This run uses the IHP SG13G2 PDK with a modified .lib file. The gates' delay, capacitance and power values were changed, so the results differ from those of the original IHP SG13G2. The other PDK files (.lef, .gds, wire RC) are unchanged.

<file path="config.mk">
export PLATFORM = ihp-sg13g2
export DESIGN_NAME = sort_stream_adapter
export DESIGN_NICKNAME = d
export VERILOG_FILES = /design/src/rtl/sort_stream_adapter.sv
export SDC_FILE = /design/constraint.sdc
export NUM_CORES = 1
export LEC_CHECK = 0
export BUFFER_PORTS_ARGS = -buffer_cell sg13g2_buf_2
export CAP_MARGIN = 20
export CORE_AREA = 22 22 106 117
export CTS_CLUSTER_SIZE = 4
export DETAILED_ROUTE_END_ITERATION = 8
export DIE_AREA = 0 0 128 139
export HOLD_SLACK_MARGIN = 0.15
export LIB_FILES = /design/modified/sg13g2_stdcell_typ_1p20V_25C.lib
export MAX_ROUTING_LAYER = Metal4
export PLACE_DENSITY = 0.73
export SLEW_MARGIN = 30
export SYNTH_ARGS = -nofsm -noshare
export SYNTH_HDL_FRONTEND = slang
export SYNTH_SLANG_ARGS = --single-unit
</file>
<file path="constraint.sdc">
create_clock -name clk -period 1.3 [get_ports clk]
set_input_delay 0.065 -clock clk [delete_from_list [all_inputs] [get_ports clk]]
set_output_delay 0.065 -clock clk [all_outputs]
set_load 0.05 [all_outputs]
</file>
<file path="src/rtl/sort_stream_adapter.sv">
// Streaming wrapper for a 4-input combinational sorter: packs 4 serial elements into the sorter, replays its outputs serially.
// Latency: one idle cycle after the 4th accept. Backpressure: in_ready drops while a full group waits for the output buffer.
module sort_stream_adapter #(
   parameter int WIDTH = 4
) (
   input  logic             clk,
   input  logic             rst_n,
   input  logic             in_valid,
   output logic             in_ready,
   input  logic [WIDTH-1:0] in_data,
   output logic [WIDTH-1:0] sort_a,
   output logic [WIDTH-1:0] sort_b,
   output logic [WIDTH-1:0] sort_c,
   output logic [WIDTH-1:0] sort_d,
   input  logic [WIDTH-1:0] sorted_a,
   input  logic [WIDTH-1:0] sorted_b,
   input  logic [WIDTH-1:0] sorted_c,
   input  logic [WIDTH-1:0] sorted_d,
   output logic             out_valid,
   input  logic             out_ready,
   output logic [WIDTH-1:0] out_data,
   output logic             out_last
);

   logic [2:0]       in_cnt;
   logic [WIDTH-1:0] ibuf [4];
   logic [WIDTH-1:0] obuf [4];
   logic             out_busy;
   logic [1:0]       out_idx;
   logic             load;

   assign in_ready  = (in_cnt != 3'd4);
   // A full input group moves across only once the previous group has fully drained.
   assign load      = (in_cnt == 3'd4) && !out_busy;

   assign sort_a    = ibuf[0];
   assign sort_b    = ibuf[1];
   assign sort_c    = ibuf[2];
   assign sort_d    = ibuf[3];

   assign out_valid = out_busy;
   assign out_data  = out_busy ? obuf[out_idx] : '0;
   assign out_last  = out_busy && (out_idx == 2'd3);

   always_ff @(posedge clk) begin
      if (!rst_n) begin
         in_cnt   <= '0;
         out_busy <= 1'b0;
         out_idx  <= '0;
         for (int i = 0; i < 4; i++) begin
            ibuf[i] <= '0;
            obuf[i] <= '0;
         end
      end else begin
         if (in_valid && in_ready) begin
            ibuf[in_cnt[1:0]] <= in_data;
            in_cnt            <= in_cnt + 3'd1;
         end
         if (load) begin
            obuf[0]  <= sorted_a;
            obuf[1]  <= sorted_b;
            obuf[2]  <= sorted_c;
            obuf[3]  <= sorted_d;
            in_cnt   <= '0;
            out_busy <= 1'b1;
            out_idx  <= '0;
         end else if (out_busy && out_ready) begin
            if (out_idx == 2'd3) begin
               out_busy <= 1'b0;
               out_idx  <= '0;
            end else begin
               out_idx <= out_idx + 2'd1;
            end
         end
      end
   end

endmodule

</file>
<file path="ihp-sg13g2_excerpts/config.mk">
# From ihp-sg13g2/config.mk (excerpt)
# A value set with ?= is a default, which the design's own settings replace.
export DONT_USE_CELLS += \
sg13g2_lgcp_1 \
sg13g2_sighold \
sg13g2_slgcp_1 \
sg13g2_dfrbp_2
export MIN_ROUTING_LAYER    ?= Metal2
export MAX_ROUTING_LAYER    ?= Metal5
</file>
<file path="ihp-sg13g2_excerpts/tech.lef">
# From ihp-sg13g2/lef/sg13g2_tech.lef (excerpt)
LAYER Metal1
  TYPE ROUTING ;
  DIRECTION HORIZONTAL ;
  PITCH 0.42 ;
  WIDTH 0.16 ;
END Metal1
LAYER Metal2
  TYPE ROUTING ;
  DIRECTION VERTICAL ;
  PITCH 0.48 ;
  WIDTH 0.20 ;
END Metal2
LAYER Metal3
  TYPE ROUTING ;
  DIRECTION HORIZONTAL ;
  PITCH 0.42 ;
  WIDTH 0.20 ;
END Metal3
LAYER Metal4
  TYPE ROUTING ;
  DIRECTION VERTICAL ;
  PITCH 0.48 ;
  WIDTH 0.20 ;
END Metal4
LAYER Metal5
  TYPE ROUTING ;
  DIRECTION HORIZONTAL ;
  PITCH 0.42 ;
  WIDTH 0.20 ;
END Metal5
# From ihp-sg13g2/lef/sg13g2_stdcell.lef (excerpt)
SITE CoreSite
  CLASS CORE ;
  SIZE 0.48 BY 3.78 ;
END CoreSite
</file>
<file path="ihp-sg13g2_excerpts/setRC.tcl">
# From ihp-sg13g2/setRC.tcl (excerpt)
# Resistance in kohm and capacitance in pF, per um of wire. Final timing uses extracted values instead.
set_layer_rc -layer Metal2 -resistance 2.53519E-03 -capacitance 1.69121E-04
set_layer_rc -layer Metal3 -resistance 1.54329E-03 -capacitance 1.82832E-04
set_layer_rc -layer Metal4 -resistance 6.31424E-04 -capacitance 1.66454E-04
set_layer_rc -layer Metal5 -resistance 6.84051E-04 -capacitance 8.57431E-05
set_wire_rc -signal -resistance 2.07259E-03 -capacitance 1.73072E-04
set_wire_rc -clock -resistance 2.48603E-03 -capacitance 1.44812E-04
</file>
<file path="ihp-sg13g2_excerpts/modified/cells.lib">
/* modified .lib (not the original values) */
/* Excerpt of the modified library that the flow read. Cells: for some kinds of gate, the type with
   the most instances after synthesis (run 1). It also covers part of the worst setup path after
   synthesis (run 1). Delay tables are given for some arcs of that path, cut to the rows and columns
   near its slews and loads. Where several tables fit an arc's edges, the slowest sets its delay;
   tables that set no delay on this path are left out. Further tables are examples, with their first
   few index points only. Other cells, attributes and tables are omitted. */
/* /design/modified/sg13g2_stdcell_typ_1p20V_25C.lib (modified) */
library (sg13g2_stdcell_typ_1p20V_25C) {
  delay_model : table_lookup;
  capacitive_load_unit (1,pf);
  leakage_power_unit : "1pW";
  time_unit : "1ns";
  voltage_unit : "1V";
  nom_voltage : 1.2;
  power_lut_template (POWER_7x7ds1) {
    variable_1 : input_transition_time;
    variable_2 : total_output_net_capacitance;
  }
  lu_table_template (TIMING_DELAY_7x7ds1) {
    variable_1 : input_net_transition;
    variable_2 : total_output_net_capacitance;
  }
  power_lut_template (passive_POWER_7x1ds1) {
    variable_1 : input_transition_time;
  }
  cell (sg13g2_a21oi_1) {
    area : 9.072;
    cell_leakage_power : 76.6996;
    pin (Y) {
      direction : "output";
      function : "!((A1*A2)+B1)";
    }
    pin (A1) {
      direction : "input";
      capacitance : 0.00280295;
    }
    pin (A2) {
      direction : "input";
      capacitance : 0.00283603;
    }
    pin (B1) {
      direction : "input";
      capacitance : 0.00267681;
    }
  }
  cell (sg13g2_a221oi_1) {
    area : 14.5152;
    pin (Y) {
      direction : "output";
      function : "!((A1*A2)+(B1*B2)+C1)";
      timing () {
        related_pin : "B1";
        timing_sense : negative_unate;
        timing_type : combinational;
        when : "(A1 * !A2 * B2 * !C1)";
        cell_fall (TIMING_DELAY_7x7ds1) {
          index_1 ("0.0966, 0.174, 0.3294, 0.6408");
          index_2 ("0.001, 0.0234");
          values ( \
            "0.0957716, 0.226755", \
            "0.120664, 0.273073", \
            "0.155336, 0.34686", \
            "0.203403, 0.457685" \
          );
        }
      }
    }
    pin (A1) {
      direction : "input";
      capacitance : 0.00275889;
    }
    pin (A2) {
      direction : "input";
      capacitance : 0.0027923;
    }
    pin (B1) {
      direction : "input";
      capacitance : 0.00271981;
    }
    pin (B2) {
      direction : "input";
      capacitance : 0.00280915;
    }
    pin (C1) {
      direction : "input";
      capacitance : 0.00265599;
    }
  }
  cell (sg13g2_and2_1) {
    area : 9.072;
    cell_leakage_power : 130.73;
    pin (X) {
      direction : "output";
      function : "(A*B)";
      internal_power () {
        related_pin : "B";
        rise_power (POWER_7x7ds1) {
          index_1 ("0.0186, 0.0966");
          index_2 ("0.001, 0.0234");
          values ( \
            "0.0068338, 0.00718577", \
            "0.0066182, 0.00693328" \
          );
        }
      }
    }
    pin (A) {
      direction : "input";
      capacitance : 0.00190692;
    }
    pin (B) {
      direction : "input";
      capacitance : 0.00190209;
    }
  }
  cell (sg13g2_and3_1) {
    area : 12.7008;
    pin (X) {
      direction : "output";
      function : "(A*B*C)";
      timing () {
        related_pin : "C";
        timing_sense : positive_unate;
        timing_type : combinational;
        cell_rise (TIMING_DELAY_7x7ds1) {
          index_1 ("0.0186, 0.0966");
          index_2 ("0.0234, 0.039, 0.0648");
          values ( \
            "0.148009, 0.184617, 0.244123", \
            "0.172649, 0.209176, 0.268748" \
          );
        }
      }
    }
    pin (A) {
      direction : "input";
      capacitance : 0.00190179;
    }
    pin (B) {
      direction : "input";
      capacitance : 0.00188581;
    }
    pin (C) {
      direction : "input";
      capacitance : 0.00189186;
    }
  }
  cell (sg13g2_buf_1) {
    area : 7.2576;
    cell_leakage_power : 110.317;
    pin (X) {
      direction : "output";
      function : "A";
      timing () {
        related_pin : "A";
        timing_sense : positive_unate;
        timing_type : combinational;
        cell_rise (TIMING_DELAY_7x7ds1) {
          index_1 ("0.0966, 0.174, 0.3294");
          index_2 ("0.001, 0.0234");
          values ( \
            "0.054763, 0.0984905", \
            "0.0685001, 0.112714", \
            "0.0877193, 0.133785" \
          );
        }
      }
    }
    pin (A) {
      direction : "input";
      capacitance : 0.00210495;
    }
  }
  cell (sg13g2_dfrbpq_1) {
    area : 48.9888;
    cell_leakage_power : 704.512;
    pin (Q) {
      direction : "output";
      function : "IQ";
      timing () {
        related_pin : "CLK";
        timing_sense : non_unate;
        timing_type : rising_edge;
        cell_rise (TIMING_DELAY_7x7ds1) {
          index_1 ("0.0186, 0.0966, 0.174");
          index_2 ("0.039, 0.0648");
          values ( \
            "0.2066, 0.262659", \
            "0.236445, 0.292224", \
            "0.256363, 0.312134" \
          );
        }
      }
    }
    pin (CLK) {
      direction : "input";
      capacitance : 0.00293586;
      internal_power () {
        rise_power (passive_POWER_7x1ds1) {
          index_1 ("0.0186, 0.0966, 0.174");
          values ( \
            "0.0166807, 0.0160974, 0.0161372" \
          );
        }
      }
    }
    pin (D) {
      direction : "input";
      capacitance : 0.0015048;
    }
    pin (RESET_B) {
      direction : "input";
      capacitance : 0.00539186;
    }
    ff (IQ,IQN) {
      clear : "RESET_B'";
      clocked_on : "CLK";
      next_state : "D";
    }
  }
  cell (sg13g2_inv_1) {
    area : 5.4432;
    cell_leakage_power : 61.7431;
    pin (Y) {
      direction : "output";
      function : "!(A)";
      timing () {
        related_pin : "A";
        timing_sense : negative_unate;
        timing_type : combinational;
        cell_rise (TIMING_DELAY_7x7ds1) {
          index_1 ("0.0186, 0.0966");
          index_2 ("0.001, 0.0234, 0.039");
          values ( \
            "0.0160405, 0.0662196, 0.0999469", \
            "0.0310701, 0.0993556, 0.134427" \
          );
        }
      }
    }
    pin (A) {
      direction : "input";
      capacitance : 0.00220794;
    }
  }
  cell (sg13g2_mux2_1) {
    area : 18.144;
    cell_leakage_power : 167.511;
    pin (X) {
      direction : "output";
      function : "(!S*A0)+(S*A1)";
      timing () {
        related_pin : "A0";
        timing_sense : positive_unate;
        timing_type : combinational;
        cell_rise (TIMING_DELAY_7x7ds1) {
          index_1 ("0.0186, 0.0966");
          index_2 ("0.001, 0.0234, 0.039");
          values ( \
            "0.0598771, 0.1134, 0.147043", \
            "0.0867929, 0.140568, 0.174284" \
          );
        }
      }
      internal_power () {
        related_pin : "S";
        rise_power (POWER_7x7ds1) {
          index_1 ("0.0186, 0.0966, 0.174");
          index_2 ("0.001, 0.0234, 0.039");
          values ( \
            "0.00907677, 0.00945737, 0.00948487", \
            "0.00898543, 0.00934673, 0.00940513", \
            "0.00895423, 0.00924473, 0.00930633" \
          );
        }
      }
    }
    pin (A0) {
      direction : "input";
      capacitance : 0.00280836;
    }
    pin (A1) {
      direction : "input";
      capacitance : 0.00291346;
    }
    pin (S) {
      direction : "input";
      capacitance : 0.00510081;
    }
  }
  cell (sg13g2_nand2b_1) {
    area : 9.072;
    cell_leakage_power : 158.2;
    pin (Y) {
      direction : "output";
      function : "!(!A_N*B)";
      timing () {
        related_pin : "A_N";
        timing_sense : positive_unate;
        timing_type : combinational;
        cell_rise (TIMING_DELAY_7x7ds1) {
          index_1 ("0.0186, 0.0966");
          index_2 ("0.001, 0.0234");
          values ( \
            "0.0546944, 0.123441", \
            "0.0897132, 0.159059" \
          );
        }
      }
    }
    pin (A_N) {
      direction : "input";
      capacitance : 0.00168163;
    }
    pin (B) {
      direction : "input";
      capacitance : 0.00226903;
    }
  }
  cell (sg13g2_nor2_2) {
    area : 10.8864;
    cell_leakage_power : 213.961;
    pin (Y) {
      direction : "output";
      function : "!(A+B)";
      timing () {
        related_pin : "A";
        timing_sense : negative_unate;
        timing_type : combinational;
        cell_rise (TIMING_DELAY_7x7ds1) {
          index_1 ("0.0186, 0.0966");
          index_2 ("0.001, 0.0234");
          values ( \
            "0.0456977, 0.123195", \
            "0.0727646, 0.158802" \
          );
        }
      }
    }
    pin (A) {
      direction : "input";
      capacitance : 0.00528102;
    }
    pin (B) {
      direction : "input";
      capacitance : 0.00509993;
    }
  }
  cell (sg13g2_o21ai_1) {
    area : 9.072;
    cell_leakage_power : 101.312;
    pin (Y) {
      direction : "output";
      function : "!((A1+A2)*B1)";
      timing () {
        related_pin : "A1";
        timing_sense : negative_unate;
        timing_type : combinational;
        cell_rise (TIMING_DELAY_7x7ds1) {
          index_1 ("0.0186, 0.0966, 0.174");
          index_2 ("0.001, 0.0234");
          values ( \
            "0.0695152, 0.232572", \
            "0.0991622, 0.266273", \
            "0.118439, 0.295116" \
          );
        }
      }
    }
    pin (A1) {
      direction : "input";
      capacitance : 0.00269724;
    }
    pin (A2) {
      direction : "input";
      capacitance : 0.00267248;
    }
    pin (B1) {
      direction : "input";
      capacitance : 0.0025677;
    }
  }
  cell (sg13g2_or2_2) {
    area : 10.8864;
    cell_leakage_power : 156.351;
    pin (X) {
      direction : "output";
      function : "(A+B)";
      timing () {
        related_pin : "A";
        timing_sense : positive_unate;
        timing_type : combinational;
        cell_rise (TIMING_DELAY_7x7ds1) {
          index_1 ("0.0186, 0.0966");
          index_2 ("0.001, 0.0468");
          values ( \
            "0.0599197, 0.124368", \
            "0.0973098, 0.16245" \
          );
        }
      }
    }
    pin (A) {
      direction : "input";
      capacitance : 0.0022596;
    }
    pin (B) {
      direction : "input";
      capacitance : 0.00210094;
    }
  }
  cell (sg13g2_tiehi) {
    area : 7.2576;
    cell_leakage_power : 60.9694;
    pin (L_HI) {
      direction : "output";
      function : "1";
    }
  }
}
</file>
The following results are with the modified .lib, not the original.
# Cells and area after synthesis (run 1), for the excerpt's cell types
[synth_cells_by_type] lib_cell="and2_1" count=49 total_area_um2=444.5
[synth_cells_by_type] lib_cell="dfrbpq_1" count=40 total_area_um2=1959.6
[synth_cells_by_type] lib_cell="mux2_1" count=23 total_area_um2=417.3
[synth_cells_by_type] lib_cell="a21oi_1" count=10 total_area_um2=90.7
[synth_cells_by_type] lib_cell="buf_1" count=10 total_area_um2=72.6
[synth_cells_by_type] lib_cell="nand2b_1" count=7 total_area_um2=63.5
[synth_cells_by_type] lib_cell="o21ai_1" count=6 total_area_um2=54.4
[synth_cells_by_type] lib_cell="inv_1" count=4 total_area_um2=21.8
[synth_cells_by_type] lib_cell="a221oi_1" count=2 total_area_um2=29.0
[synth_cells_by_type] lib_cell="and3_1" count=2 total_area_um2=25.4
[synth_cells_by_type] lib_cell="nor2_2" count=1 total_area_um2=10.9
[synth_cells_by_type] lib_cell="or2_2" count=1 total_area_um2=10.9
[synth_cells_by_type] lib_cell="tiehi" count=1 total_area_um2=7.3
[synth_cells_by_type] lib_cell="other types (10)" count=28 total_area_um2=500.8
[synth_cells_by_type] lib_cell="all cells" count=184 total_area_um2=3708.6

# Worst setup path after synthesis (run 1), arc by arc
# Ideal clock, no wire load.
[synth_launch] path_kind="register -> register" launch_clk_at_ns=0.0000
[synth_path_arcs] lib_cell="dfrbpq_1" pins="CLK->Q" edges="rise->rise" input_slew_ns=0.0000 fanout=5 output_load_pF=0.0589 arc_delay_ns=0.2427 t_out_ns=0.2427
[synth_path_arcs] lib_cell="buf_1" pins="A->X" edges="rise->rise" input_slew_ns=0.1913 fanout=10 output_load_pF=0.0219 arc_delay_ns=0.1122 t_out_ns=0.3548
[synth_path_arcs] lib_cell="and3_1" pins="C->X" edges="rise->rise" input_slew_ns=0.0656 fanout=2 output_load_pF=0.0527 arc_delay_ns=0.2311 t_out_ns=0.5859
[synth_path_arcs] lib_cell="a221oi_1" pins="B1->Y" edges="rise->fall" input_slew_ns=0.1864 fanout=1 output_load_pF=0.0015 arc_delay_ns=0.1270 t_out_ns=0.7129
[synth_capture] arrival_ns=0.7129 required_ns=1.1860 path_slack_ns=0.4731

The following results are with the modified .lib, not the original.
==> summary.md, run 1 <==
| Metric | Value |
|---|---|
| Combinational share of power | 5.8% |
| Area leader, netlist | dfrbpq_1 |
| Starting DRC count in detailed routing | 49 |
| Yosys reg bits | 40 |
| Placer congestion estimate | 0.624 |
| Vias | 1473 |
| Cell variety after synth | 23 |
| I/O pins | 47 |
| Die area | 17800 um^2 |
| Wire per inst | 21.6 um |
| Final Cycle Share | 75.8% |
| Sw Ratio | 11.5% |
| Setup crit end kind | flop |
| Vias in the first global route | 1516 |
| F_max | 1.01 GHz |
| Tapcell count | 0 |
| TritonCTS clock tree | built |
| Max_cap viols | 0 |
| Synth area leaders | dfrbpq_1 (53%), and2_1 (12%), mux2_1 (11%) |
| Most common cell after layout, fill and taps aside | and2_1 |
| RSZ-0062 raised after global routing | no |
| Syn. warnings | 1 |
| Final wirelength | 6550 um |
| R2R cell count | 4 |
| I/O Buffers | 46 |
| Seq pwr share | 79.2% |
| Fillers | 387 |
| Most frequent cells in the layout | and2_1 (49), buf_2 (46), dfrbpq_1 (40), tiehi (40), dlygate4sd3_1 (24) |
| WHS Path Cells | 2 |
| Worst-skew pair later-pin latency | 0.14 ns |
| Crit path DAT | 1.04 ns |
| Reg-to-reg critical path endpoint | out_valid |
| Worst Hold Class | flop to flop |
| Largest net degree at the start of global routing | 9 |
| R2R Setup Slk | 0.31 ns |
| Syn Inst Count | 184 |
| Finished layout cell area | 4880 um^2 |
| Final setup vio count | 0 |
| Worst-Margin Slew | 0.351 ns |
| Initial Util | 48.9% |
| Worst EP required | 1.35 ns |
| Clock root buffer | buf_4 |
| Final Hold Viols | 0 |
| Average size of a mapped cell | 20.2 um^2 |
| Worst R2R Start | in_cnt[0] |
| Clock sink count | 40 |
| Drt via density | 4.86 |
| CTS clock-pin slew for the worst setup and hold paths | 0.03 ns |
| Final Critical Period | 0.986 ns |
| DRT antenna net count | 0 |
| Top cell type's share of synthesized area | 52.8% |
| Setup Fix Bufs, Post-CTS | 0 |
| Share of layout cells above drive strength 1 | 21.1% |
| Mapped cell area | 3710 um^2 |
| Dpl cell area | 4360 um^2 |
| Synth-to-Final Area Change | 31.7% |
| Num CTS Buffers | 9 |
| Hold Path Origin | ibuf[0][3] |
| Hold Path Sink | ibuf[0][3] |
| First-pass GRT wire length | 9940 um |
| Sequential share of the synthesized area | 52.8% |
| GR Overflow Total | 0 |
| Clock Skews | 0.00327 ns |
| Fin nets | 329 |
| Gr usage total | 7.35% |
| Clock power frac | 15.0% |
| Fin util | 64.5% |
| Power Internal | 2.87 mW |
| Ant diodes | 0 |
| NetSw | 0.374 mW |
| Die Wd | 128 um |
| PwrDens | 664 nW/um^2 |
| Drc violations | 0 |
| DR pass1 iterations | 4 |
| Leak Pwr | 208 nW |
| Total negative slack | 0 ns |
| Longest Clk Path Bufs | 2 |
| Worst Setup Start Kind | flop |
| Initial antenna violation count | 0 |
| Critical-path maximum fanout | 8 |
| Slew HR | 86.0% |
| Max-fanout violation count | 0 |
| Post-DP HPWL | 4890 um |
| Status | finished clean |
| Final Max Slew Viols | 0 |
| Crit Path Class | flop to flop |
| H-tree Lvls | 3 |
| Std cell rows | 24 |
| Die Ht | 139 um |
| Worst vdd ir | 4.69 mV |
| Core Footprint | 7580 um^2 |
-- worst max-delay path, cell delays in order, from the launching register on --
cell,delay [ns]
dfrbpq_1,0.17
nor2_2,0.17
nand2_2,0.09
a221oi_1,0.20
dlygate4sd3_1,0.27
-- layout make-up --
class / count / area, um^2 / area share (%)
Tie cell: 40 / 290 / 5.94
Inverter: 4 / 21.8 / 0.446
Multi-Input combinational cell: 127 / 1580 / 32.3
Clock buffer: 9 / 131 / 2.67
Sequential cell: 40 / 1960 / 40.1
Timing Repair Buffer: 83 / 904 / 18.5
-- timing repair --
item	CTS	global route
hold buffers	24	0
hold endpoints to repair	35	0
resized for setup	0	0
-- per-layer routing --
layer	wire, um	global-route usage, %	vias up
Metal2	3930	14.3	612
Metal3	2610	7.68	2
Metal1	-	-	859
Metal5	0	-	-
Metal4	9	0	0
-- how the worst max path moves through the flow --
stage / cells past startpoint / startpoint / end
after global routing: 4 / in_cnt[0] / out_valid
after detailed placement: 4 / in_cnt[0] / obuf[2][2]
after floorplan: 3 / out_valid / out_valid
final: 4 / in_cnt[0] / out_valid
after CTS: 4 / in_cnt[0] / out_valid
after global placement: 4 / in_cnt[0] / obuf[2][1]
-- cell families (layout without fill, tap and decap cells) --
family,after synthesis,count (layout),synth area share [%]
buffers and inverters,16,96,4.40
DFF,40,40,52.8
and+or+nand+nor,74,74,18.6
other,1,40,0.196
muxes,33,33,18.6
AOI/OAI and AO/OA,20,20,5.38
-- synthesized netlist by cell type --
master,count
a21o_1,2
a21oi_1,10
a221oi_1,2
and2_1,49
and3_1,2
buf_1,10
buf_16,1
buf_8,1
dfrbpq_1,40
inv_1,4
mux2_1,23
mux2_2,6
mux4_1,4
nand2_1,3
nand2_2,1
nand2b_1,7
nand3_1,6
nand3b_1,3
nor2_2,1
nor2b_1,1
o21ai_1,6
or2_2,1
tiehi,1
-- per-stage QoR --
| stage | setup WS [ns] | instances | power [mW] | hold slack, ns |
|---|---|---|---|---|
| after floorplan | 0.473 | 223 | 2.69 | 0.154 |
| after global placement | 0.391 | 270 | 2.73 | 0.216 |
| after detailed placement | 0.372 | 270 | 2.74 | 0.214 |
| after CTS | 0.364 | 303 | 3.25 | 0.274 |
| after global routing | 0.277 | 303 | 3.32 | 0.293 |
| final | 0.314 | 303 | 3.24 | 0.273 |
-- power groups by stage --
| stage | sequential [mW] | clock (mW) | combinational [mW] |
|---|---|---|---|
| 6_report | 2.57 | 0.487 | 0.189 |
| 5_1_grt | 2.57 | 0.551 | 0.206 |
| 4_1_cts | 2.57 | 0.499 | 0.186 |
| 3_5_place_dp | 2.59 | 0 | 0.150 |
| 3_3_place_gp | 2.59 | 0 | 0.149 |
| 2_1_floorplan | 2.61 | 0 | 0.0751 |
-- flip-flops by register name, summed over array words and instances, names as in the netlist, named ones only --
register / flops
obuf: 16
in_cnt: 3
ibuf: 16
out_valid: 1
out_idx: 2
(Power assumes the default switching activity.)
==> inputs of run 2 (changes only) <==
Settings changed: CORE_AREA 22 22 106 117 to 22 22 106 118, DIE_AREA 0 0 128 139 to 0 0 128 140, PLACE_DENSITY 0.73 to 0.75.
Clock period 1.3 ns to 0.9 ns, I/O delays scaled along.
The following results are with the modified .lib, not the original.
==> summary.md, run 2 (synthesized netlist as in run 1, its figures left out) <==
| Metric | Value |
|---|---|
| GR Overflow Total | 0 (unchanged) |
| Worst vdd ir | 9.61 mV (was 4.69 mV) |
| Die Wd | 128 um (unchanged) |
| CTS clock-pin slew for the worst setup and hold paths | 0.03 ns (about the same) |
| Worst Hold Class | flop to flop (unchanged) |
| WL Metal4 | 46 um (was 9 um) |
| DR pass1 iterations | 4 (unchanged) |
| Clock sink count | 40 (unchanged) |
| Crit path depth | 3 (was 4) |
| Share of layout cells above drive strength 1 | 21.6% (was 21.1%) |
| Setup Fix Bufs, Post-CTS | 0 (unchanged) |
| First-pass GRT wire length | 9970 um (was 9940 um) |
| Crit path DAT | 0.75 ns (was 1.04 ns) |
| Total negative slack | 0 ns (unchanged) |
| Worst-Margin Slew | 0.169 ns (was 0.351 ns) |
| Max-fanout violation count | 0 (unchanged) |
| Metal3 WL | 2680 um (was 2610 um) |
| Slew HR | 93.3% (was 86.0%) |
| Drc violations | 0 (unchanged) |
| R2R cell count | 4 (unchanged) |
| Hold Path Sink | ibuf[0][1] (was ibuf[0][3]) |
| Final Critical Period | 0.791 ns |
| Final wirelength | 6480 um (was 6550 um) |
| Worst R2R Start | in_cnt[0] (unchanged) |
| Die Ht | 140 um (was 139 um) |
| Std cell rows | 25 (was 24) |
| WHS Path Cells | 2 (unchanged) |
| PwrDens | 946 nW/um^2 (was 664 nW/um^2) |
| Slowest cell delay on critical path | 0.24 ns (was 0.27 ns) |
| Longest Clk Path Bufs | 2 (unchanged) |
| Crit Path Class | flop to primary output (was flop to flop) |
| Clock root buffer | buf_4 (unchanged) |
| Power Total | 4.68 mW (was 3.24 mW) |
| Leak Pwr | 224 nW (was 208 nW) |
| I/O pins | 47 (unchanged) |
| Fin nets | 336 (was 329) |
| Setup crit end kind | primary output (was flop) |
| Crit-path slowest cell | dfrbpq_1 (was dlygate4sd3_1) |
| Final setup vio count | 0 (unchanged) |
| RSZ-0062 raised after global routing | no (unchanged) |
| Initial Util | 47.0% (was 48.9%) |
| Clock Skews | 0.00348 ns (was 0.00327 ns) |
| Reg-to-reg critical path endpoint | obuf[3][1] (was out_valid) |
| F_max | 1.26 GHz |
| Starting DRC count in detailed routing | 38 (was 49) |
| Most frequent cells in the layout | and2_1 (49), buf_2 (49), dfrbpq_1 (40), tiehi (40), dlygate4sd3_1 (25) (was and2_1 (49), buf_2 (46), dfrbpq_1 (40), tiehi (40), dlygate4sd3_1 (24)) |
| TritonCTS clock tree | built (unchanged) |
| Core Footprint | 7890 um^2 (was 7580 um^2) |
| Final Cycle Share | 87.9% |
| Fillers | 411 (was 387) |
| CP bufs+invs | 1 (unchanged) |
| Vias | 1495 (was 1473) |
| Tapcell count | 0 (unchanged) |
| Drt via density | 4.82 (was 4.86) |
| Die area | 17900 um^2 (was 17800 um^2) |
| Initial antenna violation count | 0 (unchanged) |
| Wl on Metal2 | 3750 um (was 3930 um) |
| Status | finished clean (unchanged) |
| H-tree Lvls | 3 (unchanged) |
| Placer congestion estimate | 0.624 (about the same) |
| Worst-skew pair later-pin latency | 0.14 ns (about the same) |
| Final Max Slew Viols | 0 (unchanged) |
| Gr usage total | 7.25% (was 7.35%) |
| Cell chain of the critical path | mux4_1 -> and2_1 -> buf_2 (was nor2_2 -> nand2_2 -> a221oi_1 -> dlygate4sd3_1) |
| Worst EP required | 0.85 ns (was 1.35 ns) |
| Synth-to-Final Area Change | 33.5% (was 31.7%) |
| Max_cap viols | 0 (unchanged) |
| I/O Buffers | 46 (unchanged) |
| Crit path max-delay family | flip-flops (was buffers and inverters) |
| Ant diodes | 0 (unchanged) |
| Final Hold Viols | 0 (unchanged) |
| DRT antenna net count | 0 (unchanged) |
| Wire per inst | 20.9 um (was 21.6 um) |
| Critical-path maximum fanout | 4 (was 8) |
| Hold Path Origin | ibuf[0][1] (was ibuf[0][3]) |
| Vias in the first global route | 1597 (was 1516) |
| Num CTS Buffers | 9 (unchanged) |
| Worst Setup Start Kind | flop (unchanged) |
| Post-DP HPWL | 4890 um (about the same) |
| R2R Setup Slk | 0.13 ns (was 0.31 ns) |
| Top flop regs | ibuf (16), obuf (16), in_cnt (3) (unchanged) |
| Largest net degree at the start of global routing | 9 (unchanged) |
==> run 2: cell type report <==
class / count / area (um^2) / share of cell area (%)
sequential: 40 / 1960 / 39.6
clock buffer: 9 / 131 / 2.64
inverter: 4 / 21.8 / 0.440
tie: 40 / 290 / 5.87
multi-input combinational: 127 / 1580 / 31.9
timing repair buffer: 90 / 969 / 19.6
==> run 2: worst max path at each step <==
stage,to,slack (ns)
6_report,out_data[2],0.11
5_1_grt,out_data[2],0.05
4_1_cts,out_data[2],0.08
3_5_place_dp,obuf[3][1],0.13
3_3_place_gp,obuf[3][2],0.14
2_1_floorplan,out_valid,0.07
==> run 2: metrics by stage <==
| step | std cells | utilization, % | cell area, um^2 | hold WS, ns | setup slack (ns) |
|---|---|---|---|---|---|
| 2_1_floorplan | 223 | - | 3990 | 0.134 | 0.0731 |
| 3_3_place_gp | 276 | 55.9 | 4410 | 0.200 | 0.143 |
| 3_5_place_dp | 276 | 55.9 | 4410 | 0.196 | 0.128 |
| 4_1_cts | 310 | 62.7 | 4950 | 0.271 | 0.0781 |
| 5_1_grt | 310 | 62.7 | 4950 | 0.278 | 0.0542 |
| 6_report | 310 | 62.7 | 4950 | 0.270 | 0.109 |
==> run 2: repair_timing <==
| item | in CTS | in global routing |
|---|---|---|
| endpoints found under the hold margin | 35 | 0 |
| hold buffers | 25 | 0 |
| gates resized for setup | 0 | 0 |
| endpoints found under the setup margin | 0 | 0 |
==> run 2: where the power goes <==
| part | internal [mW] | total (mW) | switching (mW) |
|---|---|---|---|
| combinational | 0.142 | 0.280 | 0.138 |
| sequential | 3.70 | 3.71 | 0.0110 |
| clock | 0.313 | 0.697 | 0.384 |
| total | 4.15 | 4.68 | 0.533 |
==> run 2: tightest hold or removal path: stages, from the launching register on <==
cell	delay (ns)
dfrbpq_1	0.13
o21ai_1	0.04
a21oi_1	0.07
==> run 2: per-layer routing <==
metal / GRT usage (%) / vias to the layer above / share of wire [%]
Metal5: - / - / 0
Metal2: 14.0 / 613 / 58
Metal4: 0 / 0 / 0.71
Metal3: 7.63 / 10 / 41
Metal1: - / 872 / -
